==> config.mk <==
export PLATFORM = ihp-sg13g2
export DESIGN_NAME = approx_mult_seq
export DESIGN_NICKNAME = d
export VERILOG_FILES = /design/src/rtl/approx_mult_pkg.sv /design/src/rtl/approx_mult_seq_mult4x4.sv /design/src/rtl/approx_mult_seq.sv
export SDC_FILE = /design/constraint.sdc
export NUM_CORES = 1
export LEC_CHECK = 0
export BUFFER_PORTS_ARGS = -buffer_cell sg13g2_buf_4
export CORE_MARGIN = 18
export CORE_UTILIZATION = 35
export CTS_BUF_LIST = sg13g2_buf_8
export DETAILED_ROUTE_END_ITERATION = 16
export GPL_ROUTABILITY_DRIVEN = 0
export HOLD_SLACK_MARGIN = 0.06
export PLACE_DENSITY = 0.48
export SLEW_MARGIN = 15
export SYNTH_ARGS = -nofsm -noshare
export SYNTH_HDL_FRONTEND = slang
export SYNTH_SLANG_ARGS = --single-unit
==> constraint.sdc <==
create_clock -name nvdla_core_clk -period 4.5 [get_ports nvdla_core_clk]
set_input_delay 0.45 -clock nvdla_core_clk [delete_from_list [all_inputs] [get_ports nvdla_core_clk]]
set_output_delay 0.45 -clock nvdla_core_clk [all_outputs]
set_load 0.05 [all_outputs]
==> src/rtl/approx_mult_pkg.sv <==
// Shared definitions for the approximate sequential multiplier.
// Holds the controller state encoding and the elaboration-time helpers
// that derive the tile geometry from the operand width.
package approx_mult_pkg;

  // Bits per operand digit; one tile multiplies one digit of each operand.
  localparam int TILE_BITS = 4;

  // Controller states of the tile-sequencing FSM.
  typedef enum logic [1:0] {
    ST_IDLE = 2'd0,
    ST_MUL  = 2'd1,
    ST_SGN  = 2'd2,
    ST_DONE = 2'd3
  } state_e;

  // Number of 4-bit digits in one operand.
  function automatic int calc_n(input int width);
    return width / TILE_BITS;
  endfunction

  // Number of digit-pair tiles that make up one full product.
  function automatic int calc_t(input int width);
    return (width / TILE_BITS) * (width / TILE_BITS);
  endfunction

  // Legal operand widths: whole digits, from 8 to 32 bits.
  function automatic bit width_legal(input int width);
    return ((width % TILE_BITS) == 0) && (width >= 8) && (width <= 32);
  endfunction

endpackage

==> src/rtl/approx_mult_seq_mult4x4.sv <==
// Unsigned 4x4 tile multiplier; purely combinational.
// Ports:
//   a_i  4-bit unsigned multiplicand digit
//   b_i  4-bit unsigned multiplier digit
//   p_o  8-bit unsigned product
module mult4x4 (
  input  logic [3:0] a_i,
  input  logic [3:0] b_i,
  output logic [7:0] p_o
);

  // Full-precision product; 15*15 = 225 always fits in 8 bits.
  assign p_o = {4'd0, a_i} * {4'd0, b_i};

endmodule

==> src/rtl/approx_mult_seq.sv <==
// Multi-cycle signed multiplier that reuses a single 4x4 tile multiplier
// over every digit pair of the operand magnitudes, one tile per cycle.
// In approximate mode, tiles whose digit-index sum is below APX_DROP
// contribute nothing, but still take their cycle so latency is fixed.
// Ports:
//   nvdla_core_clk   clock, rising edge
//   nvdla_core_rstn  synchronous active-low reset
//   in_valid/in_ready, in_a, in_b, in_mode   operand handshake
//   out_valid/out_ready, out_p               result handshake (held until taken)
module approx_mult_seq
  import approx_mult_pkg::*;
#(
  parameter int WIDTH    = 8,
  parameter int APX_DROP = 1
) (
  input  logic                 nvdla_core_clk,
  input  logic                 nvdla_core_rstn,
  input  logic                 in_valid,
  output logic                 in_ready,
  input  logic [WIDTH-1:0]     in_a,
  input  logic [WIDTH-1:0]     in_b,
  input  logic                 in_mode,
  output logic                 out_valid,
  input  logic                 out_ready,
  output logic [2*WIDTH-1:0]   out_p
);

  localparam int N    = calc_n(WIDTH);
  localparam int T    = calc_t(WIDTH);
  localparam int KW   = $clog2(T);
  localparam int SUMW = KW + 1;
  localparam int PW   = 2 * WIDTH;

  localparam logic [KW-1:0]   N_K    = KW'(N);
  localparam logic [KW-1:0]   LAST_K = KW'(T - 1);
  localparam logic [SUMW-1:0] DROP_K = SUMW'(APX_DROP);

  if (!width_legal(WIDTH) || (APX_DROP < 0) || (APX_DROP > 2 * N - 1)) begin : g_param_err
    $error("approx_mult_seq: illegal WIDTH=%0d / APX_DROP=%0d", WIDTH, APX_DROP);
  end

  // Magnitude of a two's-complement value; the most-negative value maps
  // to 2^(WIDTH-1), which is still representable unsigned in WIDTH bits.
  function automatic logic [WIDTH-1:0] mag_of(input logic [WIDTH-1:0] v);
    logic [WIDTH-1:0] r;
    if (v[WIDTH-1]) begin
      r = (~v) + WIDTH'(1'b1);
    end else begin
      r = v;
    end
    return r;
  endfunction

  state_e            state_q, state_d;
  logic [KW-1:0]     k_q, k_d;
  logic [PW-1:0]     acc_q, acc_d;
  logic [WIDTH-1:0]  mag_a_q, mag_a_d;
  logic [WIDTH-1:0]  mag_b_q, mag_b_d;
  logic              sign_q, sign_d;
  logic              mode_q, mode_d;
  logic              out_valid_q, out_valid_d;
  logic [PW-1:0]     out_p_q, out_p_d;

  logic [KW-1:0]     i_s, j_s;
  logic [SUMW-1:0]   sum_s;
  logic [3:0]        nib_a_s, nib_b_s;
  logic [7:0]        tile_p_s;
  logic [PW-1:0]     tile_term_s;
  logic              drop_s;

  // Tile k walks |a| digits fastest: i = k % N, j = k / N.
  assign i_s     = k_q % N_K;
  assign j_s     = k_q / N_K;
  assign sum_s   = SUMW'(i_s) + SUMW'(j_s);
  assign nib_a_s = 4'(mag_a_q >> {i_s, 2'b00});
  assign nib_b_s = 4'(mag_b_q >> {j_s, 2'b00});
  assign drop_s  = mode_q && (sum_s < DROP_K);

  mult4x4 u_tile (
    .a_i (nib_a_s),
    .b_i (nib_b_s),
    .p_o (tile_p_s)
  );

  // Tile weight is 16^(i+j); dropped tiles add zero.
  assign tile_term_s = drop_s ? {PW{1'b0}} : (PW'(tile_p_s) << {sum_s, 2'b00});

  assign in_ready  = (state_q == ST_IDLE);
  assign out_valid = out_valid_q;
  assign out_p     = out_p_q;

  // Next-state and datapath update for the tile-sequencing FSM.
  always_comb begin
    state_d     = state_q;
    k_d         = k_q;
    acc_d       = acc_q;
    mag_a_d     = mag_a_q;
    mag_b_d     = mag_b_q;
    sign_d      = sign_q;
    mode_d      = mode_q;
    out_valid_d = out_valid_q;
    out_p_d     = out_p_q;
    case (state_q)
      ST_IDLE: begin
        if (in_valid) begin
          mag_a_d = mag_of(in_a);
          mag_b_d = mag_of(in_b);
          sign_d  = in_a[WIDTH-1] ^ in_b[WIDTH-1];
          mode_d  = in_mode;
          acc_d   = {PW{1'b0}};
          k_d     = {KW{1'b0}};
          state_d = ST_MUL;
        end else begin
          state_d = ST_IDLE;
        end
      end
      ST_MUL: begin
        acc_d = acc_q + tile_term_s;
        if (k_q == LAST_K) begin
          k_d     = {KW{1'b0}};
          state_d = ST_SGN;
        end else begin
          k_d     = k_q + KW'(1'b1);
          state_d = ST_MUL;
        end
      end
      ST_SGN: begin
        // A zero magnitude stays zero so no lone sign bit can appear.
        if (sign_q && (acc_q != {PW{1'b0}})) begin
          out_p_d = (~acc_q) + PW'(1'b1);
        end else begin
          out_p_d = acc_q;
        end
        out_valid_d = 1'b1;
        state_d     = ST_DONE;
      end
      ST_DONE: begin
        if (out_ready) begin
          out_valid_d = 1'b0;
          state_d     = ST_IDLE;
        end else begin
          out_valid_d = 1'b1;
          state_d     = ST_DONE;
        end
      end
      default: begin
        out_valid_d = 1'b0;
        state_d     = ST_IDLE;
      end
    endcase
  end

  // State registers with synchronous active-low reset.
  always_ff @(posedge nvdla_core_clk) begin
    if (!nvdla_core_rstn) begin
      state_q     <= ST_IDLE;
      k_q         <= {KW{1'b0}};
      acc_q       <= {PW{1'b0}};
      mag_a_q     <= {WIDTH{1'b0}};
      mag_b_q     <= {WIDTH{1'b0}};
      sign_q      <= 1'b0;
      mode_q      <= 1'b0;
      out_valid_q <= 1'b0;
      out_p_q     <= {PW{1'b0}};
    end else begin
      state_q     <= state_d;
      k_q         <= k_d;
      acc_q       <= acc_d;
      mag_a_q     <= mag_a_d;
      mag_b_q     <= mag_b_d;
      sign_q      <= sign_d;
      mode_q      <= mode_d;
      out_valid_q <= out_valid_d;
      out_p_q     <= out_p_d;
    end
  end

endmodule

**Yosys cells after proc, flatten, opt, wreduce, memory -nomap -nowiden**

Cells that the tools add are included.

- Bits in registers: 55
- Input port bits: 21
- Output and inout port bits: 18
- Logic and storage cells: 52

- $add $sub $neg: 6
- Multiply operators: 1
- $lt $le $gt $ge: 1
- Eq/ne operators: 5
- Shift operators: 3
- Mux-type cells: 15
- Bitwise logic cells: 4
- Reduce and logical (&&, ||, !) cells: 8

Operators by type and width:

| operator | count |
|---|---|
| 16-bit two-way mux | 3 |
| 16-bit case mux with 2 select lines | 1 |
| 16-bit by 1-bit adder with 16-bit output, second input constant | 1 |
| 16-bit adder | 1 |
| 8-bit by 1-bit adder with 8-bit output, second input constant | 2 |
| 8-bit two-way mux | 2 |
| 16-bit NOT | 1 |
| 8-bit NOT | 2 |
| 16-bit nonzero test | 1 |
| 8-bit by 4-bit << shifter with 16-bit output | 1 |
| 8-bit by 3-bit right shift with 4-bit output | 2 |
| 4-bit by 4-bit multiplier with 8-bit output | 1 |
| 2-bit two-way mux | 4 |
| 2-bit case mux with 4 select lines | 1 |
| 2-bit == test, second input constant | 3 |
| 2-bit case mux with 2 select lines | 1 |
| 2-bit AND reduction | 2 |
| 2-bit nonzero test | 2 |
| 1-bit by 1-bit adder with 2-bit output | 1 |
| 2-bit by 1-bit adder with 2-bit output, second input constant | 1 |
| 2-bit by 1-bit == test with 1-bit output, second input constant | 1 |
| 1-bit logical AND | 2 |
| 2-bit logical NOT | 1 |
| 2-bit by 1-bit less-than comparator with 1-bit output, second input constant | 1 |
| other kinds (4) | 5 |

**Depth between registers and ports, before layout**

Gate-level depths: netlist of run 1.

- Word-level depth: 6
- Gate-level depth with buffers: 23
- Gate-level depth less buffers: 19

**Hierarchy**

Synthesis of run 1 repeated with hierarchy kept, for this count alone.

- Cell total of the unflattened synthesis: 685
- Area total of the unflattened synthesis: 8835.2 um^2

Modules (own cells, without submodules):

| module | instances | cells each | area each (um^2) | sequential area each (um^2) |
|---|---|---|---|---|
| approx_mult_seq | 1 | 574 | 7623.5 | 2694.4 |
| mult4x4 | 1 | 111 | 1211.7 | 0.0 |

**Worst setup path before layout of run 1**

Ideal clock, no wire load.

- Path kind: flip-flop to flip-flop
- Start: register k_q[1]
- End: register acc_q[15]
- Library setup time: 0.121 ns
- Arrival time: 3.015 ns
- Required time: 4.379 ns
- Slack: 1.364 ns
- Cell stages (with the launch flop): 22
- Path buffers: 2
- Clock period less this slack: 3.136 ns
- Cells stage by stage: dfrbpq_1 buf_8 mux2_2 buf_8 nand2_2 xnor2_1 a221oi_1 mux2_1 mux2_1 or2_1 a221oi_1 nand4_1 a221oi_1 nor3_2 a22oi_1 and3_1 or2_1 a221oi_1 nor2_2 mux2_1 and4_1 or3_1

- Longest elaborated chain between the ends: 6
- Elaborated cells on any way between the ends: 9
- Classes of those cells: add/sub: 2; mul: 1; order compare: 1; shift: 2; mux: 2; reduce/logical: 1

RTL lines:

| element | RTL line | source |
|---|---|---|
| start: declaration | approx_mult_seq.sv:55 | `logic [KW-1:0] k_q, k_d;` |
| start signal: assignment | approx_mult_seq.sv:157 | `k_q <= {KW{1'b0}};` |
| start signal: assignment | approx_mult_seq.sv:167 | `k_q <= k_d;` |
| 8-bit by 3-bit right shift with 4-bit output / 1-bit by 1-bit adder with 2-bit output (equally long branches) | approx_mult_seq.sv:76, approx_mult_seq.sv:74 |  |
| 4-bit by 4-bit multiplier with 8-bit output / 2-bit by 1-bit less-than comparator with 1-bit output (equally long branches) | approx_mult_seq_mult4x4.sv:13, approx_mult_seq.sv:77 |  |
| 8-bit by 4-bit << shifter with 16-bit output / 1-bit logical AND (equally long branches) | approx_mult_seq.sv:86, approx_mult_seq.sv:77 |  |
| 16-bit two-way mux (*) | approx_mult_seq.sv:86 | `assign tile_term_s = drop_s ? {PW{1'b0}} : (PW'(tile_p_s) << {sum_s, 2'b00});` |
| 16-bit adder (*) | approx_mult_seq.sv:118 | `acc_d = acc_q + tile_term_s;` |
| 16-bit case mux with 2 select lines (*) | approx_mult_seq.sv:103 | `case (state_q)` |
| end signal: assignment | approx_mult_seq.sv:158 | `acc_q <= {PW{1'b0}};` |
| end: declaration | approx_mult_seq.sv:56 | `logic [PW-1:0] acc_q, acc_d;` |

Mark *: on every way between the ends. The rest lies on a longest branch, timed or not.
A chain may end at the register's enable or synchronous reset.

**Worst setup path after layout of run 1**

Same ends and word-level chain as after synthesis.

==> results of run 1 <==
[cell usage in the layout, fill, tap and decap left out, types with 12 or more instances in the layout]
cell type	n
nor2_1	126
tiehi	55
inv_1	26
xnor2_1	41
a21o_1	14
nand2b_1	12
or2_1	13
buf_1	41
dfrbpq_1	55
buf_4	38
a22oi_1	19
a21oi_1	74
nand2_1	58
nand3_1	19
o21ai_1	43
nor2b_1	15
a221oi_1	12
nor3_1	20
[flip-flops by register name, summed over array words and instances, names as in the netlist]
name / flops
acc_q: 16
k_q: 2
mag_a_q: 8
mag_b_q: 8
mode_q: 1
out_p: 16
out_valid: 1
sign_q: 1
state_q: 2
[per-stage QoR]
step	utilization [%]	setup WS, ps
CTS	39.7	569
global placement	38.8	756
finish	39.7	540
floorplan	-	1360
detailed placement	38.8	585
global route	39.7	236
[routing by layer]
metal,GRT usage (%),wire [um],up-vias
Metal1,-,-,2461
Metal2,15.2,8750,2095
Metal3,11.4,8530,65
Metal4,0.0242,376,0
Metal5,0,0,-
[worst reg2reg max path, stage by stage (launching register included)]
cell and delay (ps):
dfrbpq_1 240, buf_1 170, mux2_1 270, buf_1 160, nand2_1 110, o21ai_1 80, a221oi_1 300, xnor2_1 180
a221oi_1 320, nor3_1 120, nand2b_1 220, o21ai_1 240, nor3_1 100, nor3_2 150, a21oi_1 150, and3_1 130
or2_1 130, a221oi_1 220, nor2_2 120, a221oi_1 190, and4_1 190, or3_1 80
[layout make-up]
| class | count | area, um^2 |
|---|---|---|
| Sequential cell | 55 | 2690 |
| Fill cell | 1558 | 14500 |
| Inverter | 25 | 136 |
| Clock inverter | 1 | 5.44 |
| Multi-Input combinational cell | 543 | 5280 |
| Clock buffer | 9 | 212 |
| Timing Repair Buffer | 79 | 849 |
| Tie cell | 55 | 399 |
[power by group through the flow]
stage | logic, uW | registers, uW | clock network, uW
global placement | 130 | 691 | 0
finish | 132 | 684 | 274
floorplan | 98.6 | 686 | 0
detailed placement | 131 | 691 | 0
global route | 149 | 684 | 299
CTS | 132 | 683 | 283
[cells by family (layout without fill, tap and decap cells)]
logic type | after synthesis | in the layout
compound gates | 163 | 163
xor+xnor | 51 | 51
buf+inv | 72 | 114
flops | 55 | 55
mux | 11 | 11
other cells | 1 | 55
simple gates | 318 | 318
[worst paths after layout]
| check | start | slack, ps | depth (start not counted) | endpoint |
|---|---|---|---|---|
| setup / recovery | k_q[1]$_SDFFE_PN0P_ | 540 | 21 | acc_q[15]$_SDFFE_PN0P_ |
| hold reg to reg | out_valid$_SDFFE_PN0P_ | 300 | 2 | out_valid$_SDFFE_PN0P_ |
| hold / removal | out_valid$_SDFFE_PN0P_ | 300 | 2 | out_valid$_SDFFE_PN0P_ |
| setup reg to reg | k_q[1]$_SDFFE_PN0P_ | 540 | 21 | acc_q[15]$_SDFFE_PN0P_ |
==> impl_metrics.csv, run 1 <==
group,metric,value,unit
setup_path,critical_path.cell_chain,"buf_1, mux2_1, buf_1, nand2_1, o21ai_1, a221oi_1, xnor2_1, a221oi_1, nor3_1, nand2b_1, o21ai_1, nor3_1, nor3_2, a21oi_1, and3_1, or2_1, a221oi_1, nor2_2, a221oi_1, and4_1, or3_1",
power,internal_power,873,uW
placed_design,dp_hpwl,14500,um
grt,first_global_vias,4787,
grt,grt_pass1_wl,28700,um
yosys,synth.area.mux_share,2.38,%
final_layout,design_area,9570,um^2
yosys,synth_comb_area_leader,"simple AND/OR/NAND/NOR gates",
floorplan,die_w,192,um
setup_path,worstSetupPathType,"reg -> reg",
detailed_routing,viasPerCell,6.02,
power,peakVddDrop,2.44,mV
grt,gr-usage-all-layers,6.58,%
setup_path,crit_path_max_incr_delay,320,ps
yosys,synth_most_common_cell,"nor2_1",
yosys,synth_top_area_share,31.6,%
setup_path,path_delay_family,"compound AO/OA/AOI/OAI gates",
clocking,root_buffer,"buf_8",
yosys,ys_top_cells_by_area,"dfrbpq_1, nor2_1, a21oi_1",
clocking,cts_setup_buffers,0,
final_layout,drive_gt1_share,7.43,%
yosys,syn_avg_cell_area,12.7,um^2
final_layout,final_cell_count_no_fill,767,
clocking,cts_tree,"done",
detailed_routing,vias,4621,
yosys,synth_cell_types,36,
sta,rsz0062_at_grt,"false",
clocking,clkSlewWorstSetupHoldPaths,30,ps
yosys,synth_top_area_cell,"dfrbpq_1",
final_layout,nets,789,
setup_path,path_common_cell,"a221oi_1",
power,p_leak,0.941,uW
sta,drv_fanout,0,
clocking,insertion_delay,180,ps
sta,slew_headroom,78.8,%
sta,fin_hold_ws,298,ps
grt,grt_max_degree,9,
grt,antenna_found_initial,0,
setup_path,critPathBufInv,2,
status,outcome,"finished, final reports clean",
setup_path,cp-end-kind,"flip-flop",
floorplan,core,24100,um^2
power,finalPower,1090,uW
sta,drv_slew,0,
sta,clock_skew,3.37,ps
clocking,cts_hold_buf,0,
sta,timing.fmax,253,MHz
job,max_cap_viol_count,0,
setup_path,worst-path-max-fanout,8,
floorplan,die-area,36900,um^2
detailed_routing,dr.pass1.iters,4,
sta,setup_viol,0,
placed_design,portBuffers,38,
setup_path,setup.worst_path.start_class,"flip-flop",
floorplan,start_util,35.4,%
yosys,synthFlopType,"dfrbpq_1",
power,switching_share,19.8,%
clocking,htree_num_levels,3,
setup_path,cp_slowest_cell,"a221oi_1",
sta,post-route-period-util,88.0,%
sta,hold_viol,0,
setup_path,arrival,4030,ps
clocking,cts_buffers,9,
power,pwr-share-comb,12.1,%
grt,grt_overflow,0,
floorplan,die_h,192,um
detailed_routing,wl_per_cell,23.0,um
yosys,mappedNetlistArea,8540,um^2
yosys,yosysWarnings,1,
detailed_routing,remaining_drc_errors,0,
yosys,synth-xor-area-share,8.67,%
power,power_frac_clock,25.1,%
clocking,post_cts_resized,0,
sta,fin_crit,3960,ps
floorplan,rows,41,
detailed_routing,ant_nets,0,
clocking,cts.sinks,55,
yosys,yosys-top-cells-count,"nor2_1, a21oi_1, nand2_1",
placed_design,placed_area,9360,um^2
power,power.share.sequential,62.8,%
detailed_routing,drt_iter0_drc,140,
clocking,cts_buffer_depth,2,
yosys,synth-simple-area-share,31.6,%
power,power_density,114,nW/um^2
final_layout,diodes,0,
detailed_routing,finalWirelength,17700,um
power,switchingPower,215,uW
min_path,hold_class,"reg -> reg",
floorplan,io_pins,39,
setup_path,worstPathRequired,4570,ps
yosys,ys_ff_latch,55,
yosys,synth_compound_gate_area_share,19.1,%
yosys,synthCells,671,
final_layout,area_delta_synth_final,12.1,%
yosys,synth_seq_area_share,31.6,%
sta,setup_tns,0,ps
sta,worst_pin_slew,532,ps
floorplan,tap_cells,0,
placed_design,dp_cells,757,
Power figures use the tool's default switching activity.
==> run 2: changes to the inputs <==
--- a/config.mk
+++ b/config.mk
@@ -13,6 +13,7 @@
 export GPL_ROUTABILITY_DRIVEN = 0
 export HOLD_SLACK_MARGIN = 0.06
 export PLACE_DENSITY = 0.48
+export RECOVER_POWER = 100
 export SLEW_MARGIN = 15
 export SYNTH_ARGS = -nofsm -noshare
 export SYNTH_HDL_FRONTEND = slang
==> impl_metrics.csv, run 2 (synthesis gave the netlist of run 1 again) <==
group,metric,value,unit
status,outcome,"finished, final reports clean",
clocking,cts_hold_buf,0,
detailed_routing,remaining_drc_errors,0,
setup_path,path_delay_family,"compound AO/OA/AOI/OAI gates",
power,power_density,115,nW/um^2
sta,clock_skew,2.75,ps
sta,slew_headroom,78.3,%
placed_design,dpl_worst_slack,585,ps
setup_path,rr_worst_depth,21,
power,peakVddDrop,2.21,mV
setup_path,cp_slowest_cell,"a221oi_1",
final_layout,area_delta_synth_final,10.4,%
clocking,cts_buffers,9,
setup_path,worstSetupPathType,"reg -> reg",
clocking,htree_num_levels,3,
sta,drv_slew,0,
clocking,cts_tree,"done",
setup_path,critical_path.cell_chain,"buf_1, mux2_1, buf_1, nand2_1, o21ai_1, a221oi_1, xnor2_1, a221oi_1, nor3_1, nand2b_1, o21ai_1, nor3_1, nor3_2, a22oi_1, and3_1, or2_1, a221oi_1, nor2_1, a221oi_1, and4_1, or3_1",
setup_path,r2r_end,"acc_q[15]$_SDFFE_PN0P_",
detailed_routing,vias,4615,
detailed_routing,drt_iter0_drc,158,
setup_path,r2r_start,"k_q[1]$_SDFFE_PN0P_",
setup_path,worstPathRequired,4570,ps
setup_path,worst-path-max-fanout,8,
final_layout,design_area,9430,um^2
sta,drv_fanout,0,
sta,hold_viol,0,
detailed_routing,ant_nets,0,
floorplan,core,24100,um^2
clocking,root_buffer,"buf_8",
clocking,cts.sinks,55,
placed_design,dp_cells,757,
setup_path,cp-end-kind,"flip-flop",
grt,grt_pass1_wl,28700,um
detailed_routing,wl_per_cell,23.0,um
sta,rsz0062_at_grt,"false",
setup_path,setup.worst_path.start_class,"flip-flop",
sta,worst_slack,534,ps
clocking,clkSlewWorstSetupHoldPaths,30,ps
detailed_routing,finalWirelength,17700,um
floorplan,die-area,36900,um^2
final_layout,mostFrequentLayoutCells,"nor2_1, a21oi_1, buf_1, nand2_1",
job,max_cap_viol_count,0,
sta,timing.fmax,252,MHz
min_path,holdPathStages,2,
placed_design,dp_hpwl,14500,um
power,p_leak,0.944,uW
grt,gr-usage-all-layers,6.58,%
grt,grt_overflow,0,
setup_path,r2r_slack,530,ps
final_layout,final_cell_count_no_fill,767,
clocking,cts_buffer_depth,2,
final_layout,nets,789,
sta,setup_viol,0,
grt,first_global_vias,4787,
final_layout,drive_gt1_share,4.56,%
detailed_routing,viasPerCell,6.02,
grt,grt_max_degree,9,
grt,antenna_found_initial,0,
setup_path,path_common_cell,"a221oi_1",
floorplan,tap_cells,0,
floorplan,start_util,35.4,%
floorplan,die_w,192,um
sta,post-route-period-util,88.1,%
detailed_routing,dr.pass1.iters,4,
sta,worst_pin_slew,544,ps
clocking,insertion_delay,180,ps
final_layout,diodes,0,
clocking,cts_setup_buffers,0,
floorplan,io_pins,39,
clocking,post_cts_resized,0,
final_layout,layout_commonest_cell,"nor2_1",
setup_path,critPathBufInv,2,
floorplan,rows,41,
min_path,min_to,"out_valid$_SDFFE_PN0P_",
sta,fin_crit,3970,ps
sta,setup_tns,0,ps
min_path,hp-start,"out_valid$_SDFFE_PN0P_",
sta,fin_hold_ws,296,ps
setup_path,arrival,4030,ps
placed_design,placed_area,9360,um^2
floorplan,die_h,192,um
min_path,hold_class,"reg -> reg",
setup_path,crit_path_max_incr_delay,320,ps
placed_design,portBuffers,38,
[run 2: cell types whose count changed in the layout (fill, tap and decap cells not counted), sizes merged]
| cell | delta |
|---|---|
| buf | -1 |
| dlygate4sd2 | +1 |
[run 2: metal layers]
| layer | up-vias | track usage, % | wire length [um] |
|---|---|---|---|
| Metal2 | 2073 | 15.2 | 8640 |
| Metal3 | 78 | 11.4 | 8590 |
| Metal1 | 2464 | - | - |
| Metal5 | - | 0 | 0 |
| Metal4 | 0 | 0.0242 | 451 |
[run 2: stage by stage]
step / utilization, % / power, uW
final: 39.1 / 1090
after global routing: 39.1 / 1130
after CTS: 39.7 / 1100
after detailed placement: 38.8 / 822
after global placement: 38.8 / 821
after floorplan: - / 785
[run 2: how the worst max path moves through the flow]
stage	from	to	slack, ps	cells past startpoint
finish	k_q[1]$_SDFFE_PN0P_	acc_q[15]$_SDFFE_PN0P_	530	21
global route	k_q[1]$_SDFFE_PN0P_	acc_q[15]$_SDFFE_PN0P_	230	21
CTS	k_q[1]$_SDFFE_PN0P_	acc_q[15]$_SDFFE_PN0P_	570	21
detailed placement	k_q[1]$_SDFFE_PN0P_	acc_q[15]$_SDFFE_PN0P_	580	21
global placement	k_q[0]$_SDFFE_PN0P_	acc_q[15]$_SDFFE_PN0P_	760	20
floorplan	k_q[1]$_SDFFE_PN0P_	acc_q[15]$_SDFFE_PN0P_	1360	21
[run 2: layout make-up]
cell class                 instances  area [um^2]
clock inverter                     1         5.44
tie                               55          399
inverter                          25          136
sequential                        55         2690
fill                            1577        14700
clock buffer                       9          212
multi-input combinational        543         5270
timing repair buffer              79          711
[run 2: worst register-to-register path, stage by stage, from the launching register on]
cell	delay, ps
dfrbpq_1	240
buf_1	180
mux2_1	270
buf_1	160
nand2_1	100
o21ai_1	80
a221oi_1	300
xnor2_1	180
a221oi_1	320
nor3_1	120
nand2b_1	220
o21ai_1	240
nor3_1	100
nor3_2	150
a22oi_1	140
and3_1	130
or2_1	130
a221oi_1	190
nor2_1	130
a221oi_1	210
and4_1	190
or3_1	80
[run 2: report_power, final]
group | total [uW] | switching (uW) | internal, uW
Sequential | 684 | 7.64 | 676
Combinational | 131 | 82.6 | 48.1
Clock | 272 | 123 | 148
Total | 1090 | 214 | 872
==> run 3: changes to the inputs <==
--- a/config.mk
+++ b/config.mk
@@ -12,7 +12,6 @@
 export DETAILED_ROUTE_END_ITERATION = 16
 export GPL_ROUTABILITY_DRIVEN = 0
 export HOLD_SLACK_MARGIN = 0.06
-export PLACE_DENSITY = 0.48
 export RECOVER_POWER = 100
 export SLEW_MARGIN = 15
 export SYNTH_ARGS = -nofsm -noshare
==> constraint.sdc (replaced) <==
create_clock -name nvdla_core_clk -period 4.5 [get_ports nvdla_core_clk]
set_input_delay 0.45 -clock nvdla_core_clk [delete_from_list [all_inputs] [get_ports nvdla_core_clk]]
set_output_delay 0.45 -clock nvdla_core_clk [all_outputs]
set_load 0.01 [all_outputs]
==> impl_metrics.csv, run 3 (synthesis gave the netlist of run 1 again) <==
group,metric,value,unit
status,outcome,"finished, final reports clean",
power,pwr-share-comb,11.8,%
setup_path,endpoint,"acc_q[15]$_SDFFE_PN0P_",
clocking,cts_buffers,9,
setup_path,cp-end-kind,"flip-flop",
setup_path,r2r_start,"k_q[1]$_SDFFE_PN0P_",
sta,slew_headroom,82.2,%
grt,first_global_vias,4555,
power,switching_share,19.1,%
final_layout,nFillCells,1589,
power,switchingPower,206,uW
power,p_leak,0.938,uW
sta,drv_slew,0,
setup_path,r2r_end,"acc_q[15]$_SDFFE_PN0P_",
detailed_routing,wl_per_cell,20.9,um
sta,hold_viol,0,
placed_design,placed_area,9350,um^2
setup_path,worstPathRequired,4570,ps
power,internal_power,872,uW
floorplan,die_w,192,um
sta,fin_crit,3910,ps
job,max_cap_viol_count,0,
clocking,post_cts_resized,0,
clocking,htree_num_levels,3,
clocking,cts_buffer_depth,2,
power,power_frac_clock,24.9,%
clocking,cts.sinks,55,
setup_path,arrival,3980,ps
final_layout,diodes,0,
sta,rsz0062_at_grt,"false",
setup_path,path_common_cell,"a221oi_1",
sta,setup_tns,0,ps
placed_design,dp_hpwl,12900,um
setup_path,critical_path.startpoint,"k_q[1]$_SDFFE_PN0P_",
final_layout,drive_gt1_share,4.44,%
detailed_routing,routed-wl-metal4,424,um
final_layout,design_area,9500,um^2
final_layout,nets,788,
floorplan,start_util,35.4,%
grt,grt_pass1_wl,26700,um
setup_path,setup.worst_path.start_class,"flip-flop",
setup_path,r2r_slack,590,ps
detailed_routing,ant_nets,0,
clocking,insertion_delay,180,ps
clocking,cts_setup_buffers,0,
floorplan,rows,41,
grt,grt_max_degree,9,
grt,grt_overflow,0,
floorplan,die-area,36900,um^2
power,power_density,114,nW/um^2
final_layout,area_delta_synth_final,11.2,%
clocking,root_buffer,"buf_8",
floorplan,die_h,192,um
detailed_routing,remaining_drc_errors,0,
detailed_routing,finalWirelength,16000,um
setup_path,worst-path-max-fanout,8,
final_layout,mostFrequentLayoutCells,"nor2_1, a21oi_1, nand2_1, dfrbpq_1, tiehi",
setup_path,worstSetupPathType,"reg -> reg",
floorplan,io_pins,39,
detailed_routing,wl_metal3,7020,um
sta,worst_pin_slew,445,ps
power,peakVddDrop,1.99,mV
setup_path,cp_slowest_cell,"a221oi_1",
floorplan,tap_cells,0,
setup_path,critical_path.cell_chain,"mux2_1, buf_1, nand2_1, xnor2_1, a221oi_1, xnor2_1, a221oi_1, nor3_1, nand2b_1, o21ai_1, nor3_1, nor3_2, a22oi_1, and3_1, or2_1, a221oi_1, nor2_1, a221oi_1, and4_1, or3_1",
floorplan,core,24100,um^2
power,power.share.sequential,63.3,%
grt,gr-usage-all-layers,6.01,%
detailed_routing,drt_iter0_drc,197,
final_layout,layout_commonest_cell,"nor2_1",
placed_design,portBuffers,38,
min_path,hold_class,"reg -> reg",
sta,drv_fanout,0,
detailed_routing,routedLengthmetal2,8540,um
sta,post-route-period-util,86.8,%
grt,antenna_found_initial,0,
detailed_routing,dr.pass1.iters,5,
setup_path,rr_worst_depth,20,
sta,setup_viol,0,
setup_path,crit_path_max_incr_delay,350,ps
clocking,cts_tree,"done",
clocking,clkSlewWorstSetupHoldPaths,30,ps
detailed_routing,viasPerCell,5.87,
clocking,cts_hold_buf,0,
sta,timing.fmax,256,MHz
detailed_routing,vias,4499,
sta,clock_skew,5.94,ps
## run 3: changes by cell type in the layout (fill, tap and decap cells not counted), sizes merged
| cell | previous run | this run |
|---|---|---|
| buf | 87 | 75 |
| dlygate4sd2 | 1 | 12 |
## run 3: worst min-delay path by stage
stage	start	endpoint	cells after the start
after detailed placement	mag_b_q[2]$_SDFFE_PN0P_	mag_b_q[2]$_SDFFE_PN0P_	2
after global routing	out_p[12]$_SDFFE_PN0P_	out_p[12]$_SDFFE_PN0P_	2
after CTS	mag_b_q[2]$_SDFFE_PN0P_	mag_b_q[2]$_SDFFE_PN0P_	2
final	mag_b_q[2]$_SDFFE_PN0P_	mag_b_q[2]$_SDFFE_PN0P_	2
after floorplan	mag_b_q[2]$_SDFFE_PN0P_	mag_b_q[2]$_SDFFE_PN0P_	2
after global placement	out_valid$_SDFFE_PN0P_	out_valid$_SDFFE_PN0P_	2
## run 3: cell type report
class | count | area, um^2 | share of cell area [%]
Clock buffer | 9 | 212 | 2.23
Multi-Input combinational cell | 543 | 5260 | 55.4
Inverter | 25 | 136 | 1.43
Tie cell | 55 | 399 | 4.20
Sequential cell | 55 | 2690 | 28.4
Clock inverter | 1 | 5.44 | 0.0573
Timing Repair Buffer | 78 | 791 | 8.33
## run 3: worst max-delay path, delay by kind of cell (launching register included)
family                    cells  cell delay [ps]
DFF                           1              220
AOI/OAI and AO/OA             6             1430
xor gates and xnor gates      2              340
muxes                         1              240
buffers and inverters         1              160
and+or+nand+nor              10             1430
## run 3: layer usage
metal / track usage, % / vias to the layer above / share of wire [%]
Metal1: - / 2462 / -
Metal2: 14.9 / 1985 / 53
Metal3: 9.73 / 52 / 44
Metal4: 0 / 0 / 2.7
Metal5: 0 / - / 0
## run 3: power groups by stage
stage | clock (uW) | sequential, uW | combinational [uW]
finish | 269 | 683 | 127
global route | 293 | 684 | 145
CTS | 278 | 683 | 128
detailed placement | 0 | 690 | 127
global placement | 0 | 690 | 127
floorplan | 0 | 686 | 97.7
## run 3: through the flow
stage | total power, uW | utilization (%) | hold WS [ps] | worst slack (ps) | cells
floorplan | 784 | - | 269 | 1360 | 725
global placement | 817 | 38.8 | 285 | 871 | 756
detailed placement | 817 | 38.8 | 287 | 740 | 756
CTS | 1090 | 39.7 | 296 | 726 | 766
global route | 1120 | 39.4 | 318 | 239 | 766
finish | 1080 | 39.4 | 295 | 595 | 766
